## src/rtl/vga_scanout.sv

```systemverilog
// 640x480@60 VGA scanout: reads a 320x240 RGB332 framebuffer with 2x2 pixel doubling.
// Optional vblank interrupt pulse is built only when VGA_VBLANK_IRQ_EN is defined.
module vga_scanout #(
  parameter int unsigned CLK_DIV  = 4,
  parameter int unsigned READ_LAT = 2,
  parameter int unsigned H_VIS    = 640,
  parameter int unsigned H_FP     = 16,
  parameter int unsigned H_SYNC   = 96,
  parameter int unsigned H_BP     = 48,
  parameter int unsigned V_VIS    = 480,
  parameter int unsigned V_FP     = 10,
  parameter int unsigned V_SYNC   = 2,
  parameter int unsigned V_BP     = 33,
  parameter int unsigned FB_W     = 320
) (
  input  logic        memclk,
  input  logic        rst,
  output logic [16:0] vgactl_addr,
  input  logic [7:0]  vgactl_dat,
  output logic [3:0]  vga_r,
  output logic [3:0]  vga_g,
  output logic [3:0]  vga_b,
  output logic        vga_hs,
  output logic        vga_vs,
  output logic        vblank_irq
);

  localparam int unsigned H_TOT = H_VIS + H_FP + H_SYNC + H_BP;
  localparam int unsigned V_TOT = V_VIS + V_FP + V_SYNC + V_BP;
  localparam int unsigned DIV_W = (CLK_DIV > 1) ? $clog2(CLK_DIV) : 1;

  logic [DIV_W-1:0] r_div_cnt;
  logic [9:0]       r_hcnt;
  logic [9:0]       r_vcnt;
  logic [16:0]      r_row_base;
  logic [16:0]      r_addr;
  logic [7:0]       r_pix_q;
  logic             r_act_d;
  logic             r_hs_d;
  logic             r_vs_d;
  logic [3:0]       r_vga_r;
  logic [3:0]       r_vga_g;
  logic [3:0]       r_vga_b;
  logic             r_vga_hs;
  logic             r_vga_vs;

  logic        w_pix_tick;
  logic        w_h_wrap;
  logic        w_v_wrap;
  logic        w_active;
  logic        w_hs_raw;
  logic        w_vs_raw;
  logic [7:0]  w_pix;
  logic [16:0] w_addr;

  assign w_pix_tick = (r_div_cnt == DIV_W'(CLK_DIV - 1));
  assign w_h_wrap   = (r_hcnt == 10'(H_TOT - 1));
  assign w_v_wrap   = (r_vcnt == 10'(V_TOT - 1));
  assign w_active   = (r_hcnt < 10'(H_VIS)) && (r_vcnt < 10'(V_VIS));
  assign w_hs_raw   = !((r_hcnt >= 10'(H_VIS + H_FP)) && (r_hcnt < 10'(H_VIS + H_FP + H_SYNC)));
  assign w_vs_raw   = !((r_vcnt >= 10'(V_VIS + V_FP)) && (r_vcnt < 10'(V_VIS + V_FP + V_SYNC)));
  assign w_addr     = r_row_base + {8'd0, r_hcnt[9:1]};
  // When data lands on the tick edge itself, bypass pix_q so the output sees it in time.
  assign w_pix      = (READ_LAT == CLK_DIV - 1) ? vgactl_dat : r_pix_q;

  always_ff @(posedge memclk) begin
    if (!rst) begin
      r_div_cnt  <= '0;
      r_hcnt     <= '0;
      r_vcnt     <= '0;
      r_row_base <= '0;
      r_addr     <= '0;
      r_pix_q    <= '0;
      r_act_d    <= 1'b0;
      r_hs_d     <= 1'b1;
      r_vs_d     <= 1'b1;
      r_vga_r    <= '0;
      r_vga_g    <= '0;
      r_vga_b    <= '0;
      r_vga_hs   <= 1'b1;
      r_vga_vs   <= 1'b1;
    end else begin
      r_div_cnt <= w_pix_tick ? '0 : r_div_cnt + 1'b1;
      if (r_div_cnt == DIV_W'(READ_LAT)) begin
        r_pix_q <= vgactl_dat;
      end
      if (w_pix_tick) begin
        r_hcnt <= w_h_wrap ? '0 : r_hcnt + 10'd1;
        if (w_h_wrap) begin
          r_vcnt <= w_v_wrap ? '0 : r_vcnt + 10'd1;
          // Advance one framebuffer row after every second visible line.
          if (w_v_wrap) begin
            r_row_base <= '0;
          end else if ((r_vcnt < 10'(V_VIS)) && r_vcnt[0]) begin
            r_row_base <= r_row_base + 17'(FB_W);
          end
        end
        if (w_active) begin
          r_addr <= w_addr;
        end
        r_act_d  <= w_active;
        r_hs_d   <= w_hs_raw;
        r_vs_d   <= w_vs_raw;
        r_vga_hs <= r_hs_d;
        r_vga_vs <= r_vs_d;
        r_vga_r  <= r_act_d ? {w_pix[7:5], w_pix[7]} : 4'd0;
        r_vga_g  <= r_act_d ? {w_pix[4:2], w_pix[4]} : 4'd0;
        r_vga_b  <= r_act_d ? {w_pix[1:0], w_pix[1:0]} : 4'd0;
      end
    end
  end

  assign vgactl_addr = r_addr;
  assign vga_r       = r_vga_r;
  assign vga_g       = r_vga_g;
  assign vga_b       = r_vga_b;
  assign vga_hs      = r_vga_hs;
  assign vga_vs      = r_vga_vs;

`ifdef VGA_VBLANK_IRQ_EN
  logic r_irq;

  always_ff @(posedge memclk) begin
    if (!rst) begin
      r_irq <= 1'b0;
    end else begin
      r_irq <= w_pix_tick && w_h_wrap && (r_vcnt == 10'(V_VIS - 1));
    end
  end

  assign vblank_irq = r_irq;
`else
  assign vblank_irq = 1'b0;
`endif

endmodule

```

## config.mk

```make
export PLATFORM = asap7
export DESIGN_NAME = vga_scanout
export DESIGN_NICKNAME = d
export VERILOG_FILES = /design/src/rtl/vga_scanout.sv
export SDC_FILE = /design/constraint.sdc
export NUM_CORES = 1
export LEC_CHECK = 0
export BUFFER_PORTS_ARGS = -buffer_cell BUFx2_ASAP7_75t_R
export CAP_MARGIN = 20
export CORE_MARGIN = 3
export CORE_UTILIZATION = 55
export CORNER = WC
export CTS_CLUSTER_DIAMETER = 10
export CTS_CLUSTER_SIZE = 20
export DETAILED_ROUTE_END_ITERATION = 16
export GPL_TIMING_DRIVEN = 0
export HOLD_SLACK_MARGIN = 8.0
export PLACE_DENSITY_LB_ADDON = 0.05
export RECOVER_POWER = 25
export REMOVE_ABC_BUFFERS = 1
export SLEW_MARGIN = 40
export SYNTH_ARGS = -nofsm -noshare
export SYNTH_HDL_FRONTEND = slang
export SYNTH_SLANG_ARGS = --single-unit
```

## constraint.sdc

```tcl
# times in ps, capacitances in fF
create_clock -name memclk -period 540 [get_ports memclk]
set_input_delay 54 -clock memclk [delete_from_list [all_inputs] [get_ports memclk]]
set_output_delay 54 -clock memclk [all_outputs]
set_load 1 [all_outputs]
```

* Word level (Yosys, flattened, before mapping)
Index checks and enable logic that the tools add are counted.
** Operators by class
- $add $sub $neg :: 5
- Multiply operators :: 0
- Div/mod/pow operators :: 0
- Order comparisons :: 6
- Eq/ne operators :: 4
- Shift operators :: 0
- Muxes and demuxes :: 7
- Bitwise operators :: 1
- Reduce and logical (&&, ||, !) cells :: 11
** Operator list (number)
- $mux 17 :: 2
- $add 10x1->10 const B :: 2
- $eq 10x10->1 const B :: 2
- $lt 10x10->1 const B :: 2
- $lt 10x9->1 const B :: 2
- $mux 10 :: 2
- $add 17x9->17 :: 1
- $add 17x9->17 const B :: 1
- $mux 4 :: 3
- $ge 10x10->1 const B :: 1
- $ge 10x9->1 const B :: 1
- $eq 2x2->1 const B :: 2
- $logic_and 1x1->1 :: 4
- $reduce_and 2->1 :: 2
- $reduce_and 3->1 :: 1
- $add 2x1->2 const B :: 1
- $logic_not 1->1 :: 2
- $reduce_bool 2->1 :: 1
- $reduce_or 2->1 :: 1
- $not 1->1 :: 1
** Word-level totals
- Bits in registers :: 81
- Bits in latches :: 0
- RAM bits :: 0
- ROM bits :: 0
- Logic and storage cells :: 48
- Memories kept :: 0

* Longest topological paths before layout
Gate-level depths: netlist (run 1).
- Depth in word-level cells :: 4
- Mapped depth :: 8

* Worst setup path before layout (run 1)
Ideal clock, no wire load.
- Path type :: reg-to-reg
- From :: register r_div_cnt[0]
- To :: register r_vcnt[7]
- Data arrival time :: 489.4 ps
- Required time :: 511.9 ps
- Setup slack :: 22.5 ps
- Stages on the path, launching flop included :: 7
- Path buffers :: 0
- Path through :: DFFHQNx1 OR5x1 OR3x2 OR5x1 OR3x1 XOR2x2 AND2x2
** On the way
- Longest elaborated chain between the ends :: 2
** Ends and longest elaborated chain
- start: declaration :: line 32 : logic [DIV_W-1:0] r_div_cnt;
- start signal: assignment :: line 83 : r_div_cnt <= w_pix_tick ? '0 : r_div_cnt + 1'b1;
- $eq 2x2->1 :: line 56 : assign w_pix_tick = (r_div_cnt == DIV_W'(CLK_DIV - 1));
- $reduce_and 2->1 (no line)
- end signal: assignment :: line 90 : r_vcnt <= w_v_wrap ? '0 : r_vcnt + 10'd1;
- end: declaration :: line 34 : logic [9:0] r_vcnt;
Every way passes these cells.
A chain may end at the register's enable or synchronous reset.

* Worst setup path in the final report (run 1)
- From :: register r_hcnt[2]
- To :: register r_row_base[16]
** On the way
- Longest elaborated chain between the ends :: 2
** Ends and longest elaborated chain
- start: declaration :: line 33 : logic [9:0] r_hcnt;
- start signal: assignment :: line 88 : r_hcnt <= w_h_wrap ? '0 : r_hcnt + 10'd1;
- $eq 10x10->1 :: line 57 : assign w_h_wrap = (r_hcnt == 10'(H_TOT - 1));
- $reduce_and 3->1 (no line)
- end signal: assignment :: line 95 : r_row_base <= r_row_base + 17'(FB_W);
- end: declaration :: line 35 : logic [16:0] r_row_base;
Every way passes these cells.

==> impl_table.tex, run 1 <==
\begin{tabular}{lr}
\hline
Metric & Value \\
\hline
\multicolumn{2}{l}{\textbf{Run status}} \\
Result of the run & finished, final reports clean \\
\multicolumn{2}{l}{\textbf{Worst setup path}} \\
Cell mode on critical path & OR4x1\_ASAP7\_75t\_R \\
Bufs and invs on worst path & 0 \\
Worst-case reg-to-reg path depth & 6 \\
Worst EP arrival & approximately 600 ps \\
CP Class & flip-flop to flip-flop \\
Top Family by Delay on Critical Path & simple AND/OR/NAND/NOR gates \\
Worst setup path startpoint & r\_hcnt[2]\$\_SDFFE\_PN0P\_ \\
Worst path cell trace & OR5x1, OR3x2, OR4x1, OR4x1, XOR2x2, AND2x2 \\
Crit-path max FO & 7 \\
Required time at the worst-slack endpoint & about 610 ps \\
Peak per-stage delay on the critical path & about 95 ps \\
Worst R2R Start & r\_hcnt[2]\$\_SDFFE\_PN0P\_ \\
Path length in cells of the critical path & 6 \\
Crit end category & flip-flop \\
Critical-path top delay cell & OR5x1\_ASAP7\_75t\_R \\
Capture instance of the worst register-to-register path & r\_row\_base[16]\$\_SDFFE\_PN0P\_ \\
CP Launch Type & flip-flop \\
Setup slack on the worst flop-to-flop path & between 15 and 20 ps \\
\multicolumn{2}{l}{\textbf{Floorplan}} \\
Initial core utilization & 0.571 \\
Standard cell core area & $\sim$87 um\^{}2 \\
Num ports & 42 \\
Die extent in x & roughly 15 um \\
Die Y & about 15 um \\
Number of rows created at floorplan & 34 \\
Total die area & between 200 and 250 um\^{}2 \\
\multicolumn{2}{l}{\textbf{STA}} \\
Max\_slew headroom & 0.449 \\
Tmin final & 524 ps \\
Slew at the pin closest to its max-slew limit & 176 ps \\
Endpoints failing setup & 0 \\
Maximum clock skew at final layout & approximately 11 ps \\
Unrepaired setup endpoints after global routing & false \\
Final hold vios & 0 \\
Final number of max-transition violations & 0 \\
Highest achievable clock rate & 1910 MHz \\
Final cycle utilization of the critical path & 0.971 \\
\multicolumn{2}{l}{\textbf{Yosys}} \\
Mapped cell area & 49.5 um\^{}2 \\
Count of mapped cells out of synthesis & 388 \\
Number of storage elements in the synthesis netlist & 71 \\
Count of yosys warnings during synthesis & 1 \\
Cell taking the most area after synthesis & DFFHQNx1\_ASAP7\_75t\_R \\
Cell types occupying the most area after synthesis & DFFHQNx1\_ASAP7\_75t\_R, NAND2x1\_ASAP7\_75t\_R, BUFx2\_ASAP7\_75t\_R, OA211x2\_ASAP7\_75t\_R, INVx1\_ASAP7\_75t\_R \\
Area share of the leading cell type in the synthesized netlist & 0.418 \\
Post-Syn Area per Cell & about 0.13 um\^{}2 \\
Netlist cell types & 26 \\
Sequential element share of the synthesized area & 0.418 \\
\multicolumn{2}{l}{\textbf{Global route}} \\
Maximum number of pins on one net before global-route repair & a little over 50 \\
First-pass GRT wire length & roughly 1400 um \\
Remaining global-route overflow & 0 \\
Via count of the first global-routing pass & a little under 3000 \\
Global Route Usage Sum & 0.0424 \\
\multicolumn{2}{l}{\textbf{CTS}} \\
Number of clock sinks & 71 \\
Post-CTS sizing & 0 \\
Largest buffer count on any clock path & 2 \\
Root Buffer & BUFx2\_ASAP7\_75t\_R \\
H-tree Lvls & 3 \\
Post-CTS clock slew at the launch and capture registers of the worst setup and hold paths & 61 ps \\
Insertion delay to the later sink of the worst-skew pair & between 90 and 100 ps \\
TritonCTS Buffers & 9 \\
Clock tree from TritonCTS & done \\
\multicolumn{2}{l}{\textbf{Min path}} \\
Worst hold path stage count & 3 \\
Endpoint of the worst hold-timing path & r\_pix\_q[2]\$\_SDFFE\_PN0P\_ \\
Hold Startpoint & vgactl\_dat[2] \\
Tightest Hold Check Type & input pin to flip-flop \\
\multicolumn{2}{l}{\textbf{Routing}} \\
Detailed-route DRC error count & 0 \\
Routed Wire Length & 846 um \\
Routed wire length per instance & between 1.5 and 2 um \\
First-pass DRT Iterations & 4 \\
DRT antenna net count & 0 \\
Average vias per placed instance & between 6 and 7 \\
First DRT Iteration DRCs & 56 \\
Overall via count from detail\_route & approximately 3200 \\
\multicolumn{2}{l}{\textbf{Place}} \\
Half-perimeter wire length after placement & between 600 and 700 um \\
Count of placed standard cells including taps & between 400 and 500 \\
Post-Place Cell Area & about 52 um\^{}2 \\
Final RePlAce weighted congestion & approximately 0.53 \\
Input/output buffers & 40 \\
\multicolumn{2}{l}{\textbf{Power}} \\
Max rail drop VDD & $\sim$1.9 mV \\
Standby leakage power & 747 nW \\
Gate power share & 0.081 \\
Internal Power & about 180 uW \\
Power per unit of standard cell area & 4190 nW/um\^{}2 \\
Share of total power in sequential cells & 0.555 \\
Clock Power Share & 0.364 \\
Reported net switching power & 54.5 uW \\
Power Total & 230 uW \\
Switching part of the total & 0.237 \\
\multicolumn{2}{l}{\textbf{Cells and area}} \\
Area used by sequential logic in the layout & 20.7 um\^{}2 \\
Post-layout instance count excluding filler cells & between 400 and 500 \\
Share of final-layout standard cells stronger than drive strength 1 & 0.380 \\
Cell area after layout & around 55 um\^{}2 \\
Total inserted antenna cells & 0 \\
Area delta synth->final & 11.2\% \\
Area of combinational cells with multiple inputs & 23.5 um\^{}2 \\
Final layout net count & 431 \\
Layout fillers & between 400 and 500 \\
\multicolumn{2}{l}{\textbf{Flow run}} \\
Max-Cap Viols & 0 \\
\hline
\end{tabular}
==> metrics by stage <==
step / setup slack (ps) / hold WS (ps) / TNS, ps / util
6_report: 15.9 / 21.8 / 0 / 0.635
5_1_grt: 5.14 / 12.1 / 0 / 0.635
4_1_cts: 8.97 / 19.6 / 0 / 0.629
3_5_place_dp: -6.57 / 77.1 / -10.2 / 0.598
3_3_place_gp: -25.2 / 75.7 / -33.9 / 0.588
2_1_floorplan: 22.6 / 56.9 / 0 / -
==> cell type report <==
| cell class | instances | area share |
|---|---|---|
| timing repair buffer | 69 | 0.0950 |
| clock inverter | 3 | 0.00450 |
| inverter | 42 | 0.0334 |
| clock buffer | 13 | 0.0270 |
| multi-input combinational | 227 | 0.427 |
| tap | 68 | 0.0360 |
| sequential | 71 | 0.376 |
| tie | 1 | 0.000794 |
==> worst register-to-register path: stages, from the launching register on <==
cell                  delay (ps)
DFFHQNx1_ASAP7_75t_R          92
OR5x1_ASAP7_75t_R             95
OR3x2_ASAP7_75t_R             75
OR4x1_ASAP7_75t_R             84
OR4x1_ASAP7_75t_R             74
XOR2x2_ASAP7_75t_R            55
AND2x2_ASAP7_75t_R            28
==> power by group through the flow <==
stage | clock network, mW | logic, mW | registers [mW]
final | 0.0840 | 0.0186 | 0.128
after detailed placement | 0 | 0.0170 | 0.134
after global routing | 0.0889 | 0.0199 | 0.128
after floorplan | 0 | 0.0109 | 0.134
after global placement | 0 | 0.0156 | 0.134
after CTS | 0.0850 | 0.0188 | 0.128
==> registers in the layout, summed over array words and instances, names as in the netlist, 3 cells and up <==
register     cells
r_vcnt          10
vga_r            3
r_pix_q          8
vgactl_addr     17
r_row_base      11
r_hcnt          10
vga_g            3
==> cell usage in the layout (no fill, tap or decap) <==
cell type	instances
AND2x2_ASAP7_75t_R	15
AND3x1_ASAP7_75t_R	20
AND4x1_ASAP7_75t_R	4
AND5x1_ASAP7_75t_R	2
AO21x1_ASAP7_75t_R	9
AO22x1_ASAP7_75t_R	1
AO32x1_ASAP7_75t_R	3
AOI21x1_ASAP7_75t_R	3
BUFx10_ASAP7_75t_R	1
BUFx2_ASAP7_75t_R	69
BUFx24_ASAP7_75t_R	1
BUFx3_ASAP7_75t_R	9
BUFx4f_ASAP7_75t_R	1
BUFx6f_ASAP7_75t_R	1
DFFHQNx1_ASAP7_75t_R	71
INVx1_ASAP7_75t_R	42
INVx3_ASAP7_75t_R	2
INVx5_ASAP7_75t_R	1
NAND2x1_ASAP7_75t_R	43
NOR2x1_ASAP7_75t_R	10
OA211x2_ASAP7_75t_R	22
OA21x2_ASAP7_75t_R	7
OAI21x1_ASAP7_75t_R	11
OAI22x1_ASAP7_75t_R	9
OR2x2_ASAP7_75t_R	13
OR3x1_ASAP7_75t_R	19
OR3x2_ASAP7_75t_R	1
OR4x1_ASAP7_75t_R	12
OR5x1_ASAP7_75t_R	3
TIELOx1_ASAP7_75t_R	1
XNOR2x1_ASAP7_75t_R	1
XNOR2x2_ASAP7_75t_R	9
XOR2x2_ASAP7_75t_R	10
==> cell usage after synthesis <==
master,count
AND2x2_ASAP7_75t_R,15
AND3x1_ASAP7_75t_R,20
AND4x1_ASAP7_75t_R,4
AND5x1_ASAP7_75t_R,2
AO21x1_ASAP7_75t_R,9
AO22x1_ASAP7_75t_R,1
AO32x1_ASAP7_75t_R,3
AOI21x1_ASAP7_75t_R,3
BUFx2_ASAP7_75t_R,47
DFFHQNx1_ASAP7_75t_R,71
INVx1_ASAP7_75t_R,42
NAND2x1_ASAP7_75t_R,43
NOR2x1_ASAP7_75t_R,10
OA211x2_ASAP7_75t_R,22
OA21x2_ASAP7_75t_R,7
OAI21x1_ASAP7_75t_R,11
OAI22x1_ASAP7_75t_R,9
OR2x2_ASAP7_75t_R,13
OR3x1_ASAP7_75t_R,19
OR3x2_ASAP7_75t_R,1
OR4x1_ASAP7_75t_R,12
OR5x1_ASAP7_75t_R,3
TIELOx1_ASAP7_75t_R,1
XNOR2x1_ASAP7_75t_R,1
XNOR2x2_ASAP7_75t_R,9
XOR2x2_ASAP7_75t_R,10
==> kinds of logic after synthesis <==
logic type,after synthesis,share of synthesized area
AO/OA/AOI/OAI,65,0.151
XOR/XNOR,20,0.0650
buffers and inverters,89,0.106
flip-flops,71,0.418
other,1,0.000883
AND/OR/NAND/NOR,142,0.259
==> timing repair <==
item	CTS	global route
pin swaps	0	3
setup endpoints to repair	4	2
setup buffers	5	7
endpoints found under the hold margin	8	0
hold buffers	8	0
==> layer usage <==
metal / vias up / track usage / wire (um)
M1: 1331 / - / -
M2: 1724 / 0.103 / 381
M3: 126 / 0.0765 / 383
M4: 26 / 0.0135 / 56
M5: 0 / 0.0128 / 25
M6: 0 / 0 / 0
M7: - / 0 / 0
==> how the worst max path moves through the flow <==
stage	to	slack (ps)
finish	r_row_base[16]$_SDFFE_PN0P_	16
global route	r_vcnt[7]$_SDFFE_PN0P_	5
CTS	r_row_base[16]$_SDFFE_PN0P_	9
detailed placement	r_row_base[16]$_SDFFE_PN0P_	-7
global placement	vgactl_addr[15]$_SDFFE_PN0P_	-25
floorplan	r_vcnt[7]$_SDFFE_PN0P_	23
Power figures use the tool's default switching activity.
==> inputs of run 2 (changes only) <==
Settings changed: PLACE_DENSITY_LB_ADDON 0.05 to 0.25.
==> run 2 against run 1 <==
- clock skew decreased by 0.81 ps
- combinational power is 2% lower
- core utilization hardly changed
- sequential share of layout area about the same
- setup slack improved by 0.84 ps
- largest cell class unchanged
- largest power group unchanged
- highest routed layer unchanged
==> impl_table.tex, run 2 (synthesis results as in run 1) <==
\begin{tabular}{lr}
\hline
Metric & Value \\
\hline
\multicolumn{2}{l}{\textbf{STA}} \\
Final number of max-transition violations & 0 (unchanged) \\
Slew at the pin closest to its max-slew limit & 190 ps (+14.0 ps) \\
Worst hold margin & 22.5 ps (+0.650 ps) \\
Total Negative Setup Slacks & 0 ps (unchanged) \\
Highest achievable clock rate & 1910 MHz (+0.16\%) \\
Maximum clock skew at final layout & 10.2 ps (-0.810 ps) \\
Unrepaired setup endpoints after global routing & false \\
Max\_slew headroom & 0.406 (-0.0437) \\
Final hold vios & 0 (unchanged) \\
Tmin final & 523 ps (-0.844 ps) \\
Endpoints failing setup & 0 (unchanged) \\
Final cycle utilization of the critical path & 0.969 (-0.00156) \\
\multicolumn{2}{l}{\textbf{Worst setup path}} \\
CP Class & flip-flop to flip-flop \\
Worst-case reg-to-reg path depth & 6 (unchanged) \\
Required time at the worst-slack endpoint & 615 ps (+2 ps) \\
Cell mode on critical path & OR4x1\_ASAP7\_75t\_R \\
Worst EP arrival & 599 ps (about the same) \\
Critical-path top delay cell & OR5x1\_ASAP7\_75t\_R \\
Worst R2R Start & r\_hcnt[2]\$\_SDFFE\_PN0P\_ \\
Peak per-stage delay on the critical path & 96 ps (about the same) \\
CP Launch Type & flip-flop \\
Path length in cells of the critical path & 6 (unchanged) \\
Worst path cell trace & OR5x1, OR3x2, OR4x1, OR4x1, XOR2x2, AND2x2 \\
Bufs and invs on worst path & 0 (unchanged) \\
Top Family by Delay on Critical Path & simple AND/OR/NAND/NOR gates \\
Crit-path max FO & 6 (-1) \\
Worst setup path startpoint & r\_hcnt[2]\$\_SDFFE\_PN0P\_ \\
Crit end category & flip-flop \\
\multicolumn{2}{l}{\textbf{Power}} \\
Max rail drop VDD & 1.76 mV (-8.2\%) \\
Switching part of the total & 0.216 (-0.0203) \\
Power per unit of standard cell area & 4520 nW/um\^{}2 (+7.9\%) \\
Standby leakage power & 749 nW (+0.15\%) \\
Reported net switching power & 53.8 uW (-1.4\%) \\
Gate power share & 0.073 (-0.008) \\
Internal Power & 194 uW (+11\%) \\
Clock Power Share & 0.413 (+0.049) \\
Share of total power in sequential cells & 0.514 (-0.041) \\
\multicolumn{2}{l}{\textbf{Cells and area}} \\
Final layout net count & 425 (-1.4\%) \\
Total inserted antenna cells & 0 (unchanged) \\
Area used by sequential logic in the layout & 20.7 um\^{}2 (unchanged) \\
Share of final-layout standard cells stronger than drive strength 1 & 0.371 (-0.00885) \\
Area of combinational cells with multiple inputs & 23.5 um\^{}2 (unchanged) \\
Layout fillers & 447 (-8.4\%) \\
End-of-flow core utilization & 0.635 (about the same) \\
Cell area after layout & 55.1 um\^{}2 (about the same) \\
Flip-flop count of the largest register, all copies and words added & 17 (unchanged) \\
Most frequent cells in the layout & DFFHQNx1\_ASAP7\_75t\_R, BUFx2\_ASAP7\_75t\_R, NAND2x1\_ASAP7\_75t\_R \\
Commonest non-fill, non-tap cell in the layout & DFFHQNx1\_ASAP7\_75t\_R \\
Area delta synth->final & 11.1\% (about the same) \\
\multicolumn{2}{l}{\textbf{Floorplan}} \\
Standard cell core area & 86.8 um\^{}2 (unchanged) \\
Die Y & 15.5 um (unchanged) \\
Number of rows created at floorplan & 34 (unchanged) \\
Total die area & 240 um\^{}2 (unchanged) \\
Initial core utilization & 0.571 (unchanged) \\
Die extent in x & 15.5 um (unchanged) \\
Num ports & 42 (unchanged) \\
\multicolumn{2}{l}{\textbf{Place}} \\
Final RePlAce weighted congestion & 0.528 (about the same) \\
Post-Place Cell Area & 51.7 um\^{}2 (-0.28\%) \\
Input/output buffers & 40 (unchanged) \\
Half-perimeter wire length after placement & 626 um (+2.3\%) \\
\multicolumn{2}{l}{\textbf{Global route}} \\
Maximum number of pins on one net before global-route repair & 51 (unchanged) \\
Via count of the first global-routing pass & 2977 (+0.54\%) \\
Remaining global-route overflow & 0 (unchanged) \\
Global Route Usage Sum & 0.0419 (-0.000480) \\
First-pass GRT wire length & 1360 um (-1.4\%) \\
\multicolumn{2}{l}{\textbf{CTS}} \\
H-tree Lvls & 3 (unchanged) \\
Post-CTS clock slew at the launch and capture registers of the worst setup and hold paths & 58 ps (-2 ps) \\
Insertion delay to the later sink of the worst-skew pair & 97 ps (about the same) \\
Number of clock sinks & 71 (unchanged) \\
Root Buffer & BUFx2\_ASAP7\_75t\_R \\
Largest buffer count on any clock path & 2 (unchanged) \\
Clock tree from TritonCTS & done \\
TritonCTS Buffers & 9 (unchanged) \\
\multicolumn{2}{l}{\textbf{Routing}} \\
DRT antenna net count & 0 (unchanged) \\
Overall via count from detail\_route & 3197 (-0.31\%) \\
Routed wire length per instance & 1.72 um (+0.15\%) \\
First DRT Iteration DRCs & 28 (-50\%) \\
First-pass DRT Iterations & 4 (unchanged) \\
Routed Wire Length & 837 um (-1.1\%) \\
Average vias per placed instance & 6.55 (+0.91\%) \\
Detailed-route DRC error count & 0 (unchanged) \\
\multicolumn{2}{l}{\textbf{Flow run}} \\
Max-Cap Viols & 0 (unchanged) \\
\multicolumn{2}{l}{\textbf{Min path}} \\
Worst hold path stage count & 3 (unchanged) \\
Hold Startpoint & vgactl\_dat[6] \\
Tightest Hold Check Type & input pin to flip-flop \\
\multicolumn{2}{l}{\textbf{Run status}} \\
Result of the run & finished, final reports clean \\
\hline
\end{tabular}
## run 2: changes by cell type in the layout (fill, tap and decap cells not counted)
cell and delta:
BUFx2_ASAP7_75t_R -5, INVx3_ASAP7_75t_R -2, BUFx10_ASAP7_75t_R +1, BUFx24_ASAP7_75t_R +1, BUFx6f_ASAP7_75t_R -1
## run 2: worst paths after layout
| kind | endpoint | slack (ps) |
|---|---|---|
| hold reg to reg | vga_g[1]$_SDFFE_PN0P_ | 69 |
| setup / recovery | r_row_base[16]$_SDFFE_PN0P_ | 17 |
| hold / removal | r_pix_q[6]$_SDFFE_PN0P_ | 22 |
| setup reg to reg | r_row_base[16]$_SDFFE_PN0P_ | 17 |
## run 2: power by group through the flow
stage          Sequential, mW  Combinational (mW)  Clock, mW
2_1_floorplan           0.134              0.0109          0
3_3_place_gp            0.134              0.0155          0
3_5_place_dp            0.134              0.0165          0
4_1_cts                 0.128              0.0183      0.104
5_1_grt                 0.128              0.0192      0.108
6_report                0.128              0.0182      0.103
## run 2: repair_timing
action                                 CTS  global route
resized for setup                        0             0
setup buffers                            5             2
pin swaps                                0             2
endpoints found under the hold margin    8             0
setup endpoints to repair                5             2
hold buffers                             8             0
## run 2: per-layer routing
metal  GRT usage  up-vias  wire (um)
M4        0.0101       32         56
M5        0.0183        0         32
M2        0.0951     1712        355
M1             -     1320          -
M3        0.0800      133        392
M7             0        -          0
M6             0        0          0
## run 2: layout make-up
cell class	instances	share of cell area
multi-input combinational	227	0.427
sequential	71	0.376
timing repair buffer	63	0.0858
clock buffer	15	0.0387
tap	68	0.0360
inverter	42	0.0334
clock inverter	1	0.00185
tie	1	0.000794
## run 2: stage by stage
step	power, mW	setup WS, ps	std cells
floorplan	0.144	22.6	341
global placement	0.149	-21.5	449
detailed placement	0.150	-6.04	457
CTS	0.250	8.35	486
global route	0.255	5.87	488
finish	0.249	16.7	488
## run 2: worst min-delay path, stage by stage
cell and delay, ps:
BUFx2_ASAP7_75t_R 23, BUFx2_ASAP7_75t_R 26, OA211x2_ASAP7_75t_R 46
==> inputs of run 3 (changes only) <==
==> constraint.sdc (replaced) <==
# times in ps, capacitances in fF
create_clock -name memclk -period 540 [get_ports memclk]
set_input_delay 27 -clock memclk [delete_from_list [all_inputs] [get_ports memclk]]
set_output_delay 27 -clock memclk [all_outputs]
set_load 1 [all_outputs]
==> run 3 against run 2 <==
- setup slack worse by 0.92 ps
- largest cell class unchanged
- clock skew is 0.47 ps higher
- via count is 0.84% higher
- wire length is 1.8% higher
- first-iteration DRC count is 29% higher
- critical endpoint unchanged
- global-route usage is 0.067 points higher
==> impl_table.tex, run 3 (synthesis results as in run 1) <==
\begin{tabular}{lr}
\hline
Metric & Value \\
\hline
\multicolumn{2}{l}{\textbf{Min path}} \\
Worst hold path stage count & 4 (+1) \\
Tightest Hold Check Type & input pin to flip-flop \\
\multicolumn{2}{l}{\textbf{Floorplan}} \\
Initial core utilization & 0.571 (unchanged) \\
Number of rows created at floorplan & 34 (unchanged) \\
Num ports & 42 (unchanged) \\
Total die area & 240 um\^{}2 (unchanged) \\
Die Y & 15.5 um (unchanged) \\
Standard cell core area & 86.8 um\^{}2 (unchanged) \\
Die extent in x & 15.5 um (unchanged) \\
\multicolumn{2}{l}{\textbf{Worst setup path}} \\
Path length in cells of the critical path & 6 (unchanged) \\
CP Launch Type & flip-flop \\
Critical-path top delay cell & OR5x1\_ASAP7\_75t\_R \\
Bufs and invs on worst path & 0 (unchanged) \\
Crit-path max FO & 6 (unchanged) \\
Top Family by Delay on Critical Path & simple AND/OR/NAND/NOR gates \\
Required time at the worst-slack endpoint & 615 ps (about the same) \\
Worst-case reg-to-reg path depth & 6 (unchanged) \\
Peak per-stage delay on the critical path & 96 ps (about the same) \\
Cell mode on critical path & OR4x1\_ASAP7\_75t\_R \\
Crit end category & flip-flop \\
Worst EP arrival & 599 ps (about the same) \\
CP Class & flip-flop to flip-flop \\
Worst path cell trace & OR5x1, OR3x2, OR4x1, OR4x1, XOR2x2, AND2x2 \\
\multicolumn{2}{l}{\textbf{Cells and area}} \\
Flip-flop count of the largest register, all copies and words added & 17 (unchanged) \\
Most frequent cells in the layout & BUFx2\_ASAP7\_75t\_R, DFFHQNx1\_ASAP7\_75t\_R, NAND2x1\_ASAP7\_75t\_R \\
Share of final-layout standard cells stronger than drive strength 1 & 0.385 (+0.0132) \\
Total inserted antenna cells & 0 (unchanged) \\
Final layout net count & 434 (+2.1\%) \\
Layout fillers & 448 (+0.22\%) \\
End-of-flow core utilization & 0.642 (+0.00756) \\
Cell area after layout & 55.7 um\^{}2 (+1.2\%) \\
Area used by sequential logic in the layout & 20.7 um\^{}2 (unchanged) \\
Commonest non-fill, non-tap cell in the layout & BUFx2\_ASAP7\_75t\_R \\
Area of combinational cells with multiple inputs & 23.5 um\^{}2 (unchanged) \\
Post-layout instance count excluding filler cells & 497 (+1.8\%) \\
Area delta synth->final & 12.4\% \\
\multicolumn{2}{l}{\textbf{STA}} \\
Final hold vios & 0 (unchanged) \\
Max\_slew headroom & 0.426 (+0.0201) \\
Maximum clock skew at final layout & 10.7 ps (+0.470 ps) \\
Highest achievable clock rate & 1910 MHz (-0.18\%) \\
Worst hold margin & 21.9 ps (-0.581 ps) \\
Tmin final & 524 ps (+0.920 ps) \\
Total Negative Setup Slacks & 0 ps (unchanged) \\
Unrepaired setup endpoints after global routing & false \\
Final number of max-transition violations & 0 (unchanged) \\
Slew at the pin closest to its max-slew limit & 184 ps (-6.44 ps) \\
Final cycle utilization of the critical path & 0.971 (+0.00170) \\
Endpoints failing setup & 0 (unchanged) \\
\multicolumn{2}{l}{\textbf{Routing}} \\
First-pass DRT Iterations & 4 (unchanged) \\
DRT antenna net count & 0 (unchanged) \\
Routed Wire Length & 852 um (+1.8\%) \\
First DRT Iteration DRCs & 36 (+29\%) \\
Detailed-route DRC error count & 0 (unchanged) \\
Routed wire length per instance & 1.71 um (about the same) \\
Overall via count from detail\_route & 3224 (+0.84\%) \\
Average vias per placed instance & 6.49 (-0.98\%) \\
\multicolumn{2}{l}{\textbf{Flow run}} \\
Max-Cap Viols & 0 (unchanged) \\
\multicolumn{2}{l}{\textbf{Place}} \\
Half-perimeter wire length after placement & 626 um (unchanged) \\
Input/output buffers & 40 (unchanged) \\
Count of placed standard cells including taps & 457 (unchanged) \\
Final RePlAce weighted congestion & 0.528 (unchanged) \\
Post-Place Cell Area & 51.7 um\^{}2 (unchanged) \\
\multicolumn{2}{l}{\textbf{CTS}} \\
H-tree Lvls & 3 (unchanged) \\
Root Buffer & BUFx2\_ASAP7\_75t\_R \\
TritonCTS Buffers & 9 (unchanged) \\
Clock tree from TritonCTS & done \\
Post-CTS clock slew at the launch and capture registers of the worst setup and hold paths & 60 ps (about the same) \\
Number of clock sinks & 71 (unchanged) \\
Insertion delay to the later sink of the worst-skew pair & 98 ps (about the same) \\
Largest buffer count on any clock path & 2 (unchanged) \\
\multicolumn{2}{l}{\textbf{Global route}} \\
Via count of the first global-routing pass & 3039 (+2.1\%) \\
Maximum number of pins on one net before global-route repair & 51 (unchanged) \\
Remaining global-route overflow & 0 (unchanged) \\
First-pass GRT wire length & 1380 um (+1.7\%) \\
Global Route Usage Sum & 0.0426 (+0.000669) \\
\multicolumn{2}{l}{\textbf{Power}} \\
Power per unit of standard cell area & 4480 nW/um\^{}2 (-0.79\%) \\
Standby leakage power & 757 nW (+1.1\%) \\
Max rail drop VDD & 1.76 mV (+0.19\%) \\
\multicolumn{2}{l}{\textbf{Run status}} \\
Result of the run & finished, final reports clean \\
\hline
\end{tabular}
run 3: changes by cell type in the layout (fill, tap and decap cells not counted):
cell	previous run	this run
BUFx2_ASAP7_75t_R	64	73
run 3: final cells by class:
| cell class | instances | share of cell area |
|---|---|---|
| clock buffer | 15 | 0.0382 |
| clock inverter | 1 | 0.00183 |
| inverter | 42 | 0.0330 |
| multi-input combinational | 227 | 0.422 |
| sequential | 71 | 0.372 |
| tap | 68 | 0.0356 |
| tie | 1 | 0.000785 |
| timing repair buffer | 72 | 0.0966 |
run 3: stage by stage:
| step | total power, mW | setup slack (ps) |
|---|---|---|
| global route | 0.256 | 5.87 |
| global placement | 0.149 | -21.5 |
| detailed placement | 0.150 | -6.04 |
| finish | 0.250 | 15.8 |
| CTS | 0.251 | 8.35 |
| floorplan | 0.144 | 22.6 |
run 3: path summary, 6_finish.rpt:
| kind | slack, ps | end | from |
|---|---|---|---|
| max | 16 | r_row_base[16]$_SDFFE_PN0P_ | r_hcnt[2]$_SDFFE_PN0P_ |
| max reg2reg | 16 | r_row_base[16]$_SDFFE_PN0P_ | r_hcnt[2]$_SDFFE_PN0P_ |
| min reg2reg | 68 | vga_g[1]$_SDFFE_PN0P_ | r_pix_q[2]$_SDFFE_PN0P_ |
| min | 22 | r_pix_q[1]$_SDFFE_PN0P_ | vgactl_dat[1] |
run 3: tightest hold or removal path, stage by stage:
cell and delay [ps]:
BUFx2_ASAP7_75t_R 23, BUFx2_ASAP7_75t_R 26, BUFx2_ASAP7_75t_R 26, OA211x2_ASAP7_75t_R 47
run 3: power breakdown:
group	total (mW)	internal, mW	switching, mW
Sequential	0.128	0.126	0.00166
Clock	0.103	0.0592	0.0435
Combinational	0.0191	0.00958	0.00896
run 3: timing repair:
item	in CTS	in global routing
hold buffers	17	0
setup buffers	5	2
resized for setup	0	0
cloned	0	0
endpoints found under the hold margin	21	0
pin swaps	0	2
setup endpoints to repair	5	2
run 3: routing by layer:
metal / global-route usage / vias up / wire, um
M7: 0 / - / 0
M6: 0 / 0 / 0
M5: 0.0183 / 0 / 32
M4: 0.0101 / 32 / 58
M3: 0.0818 / 121 / 402
M2: 0.0964 / 1733 / 358
M1: - / 1338 / -
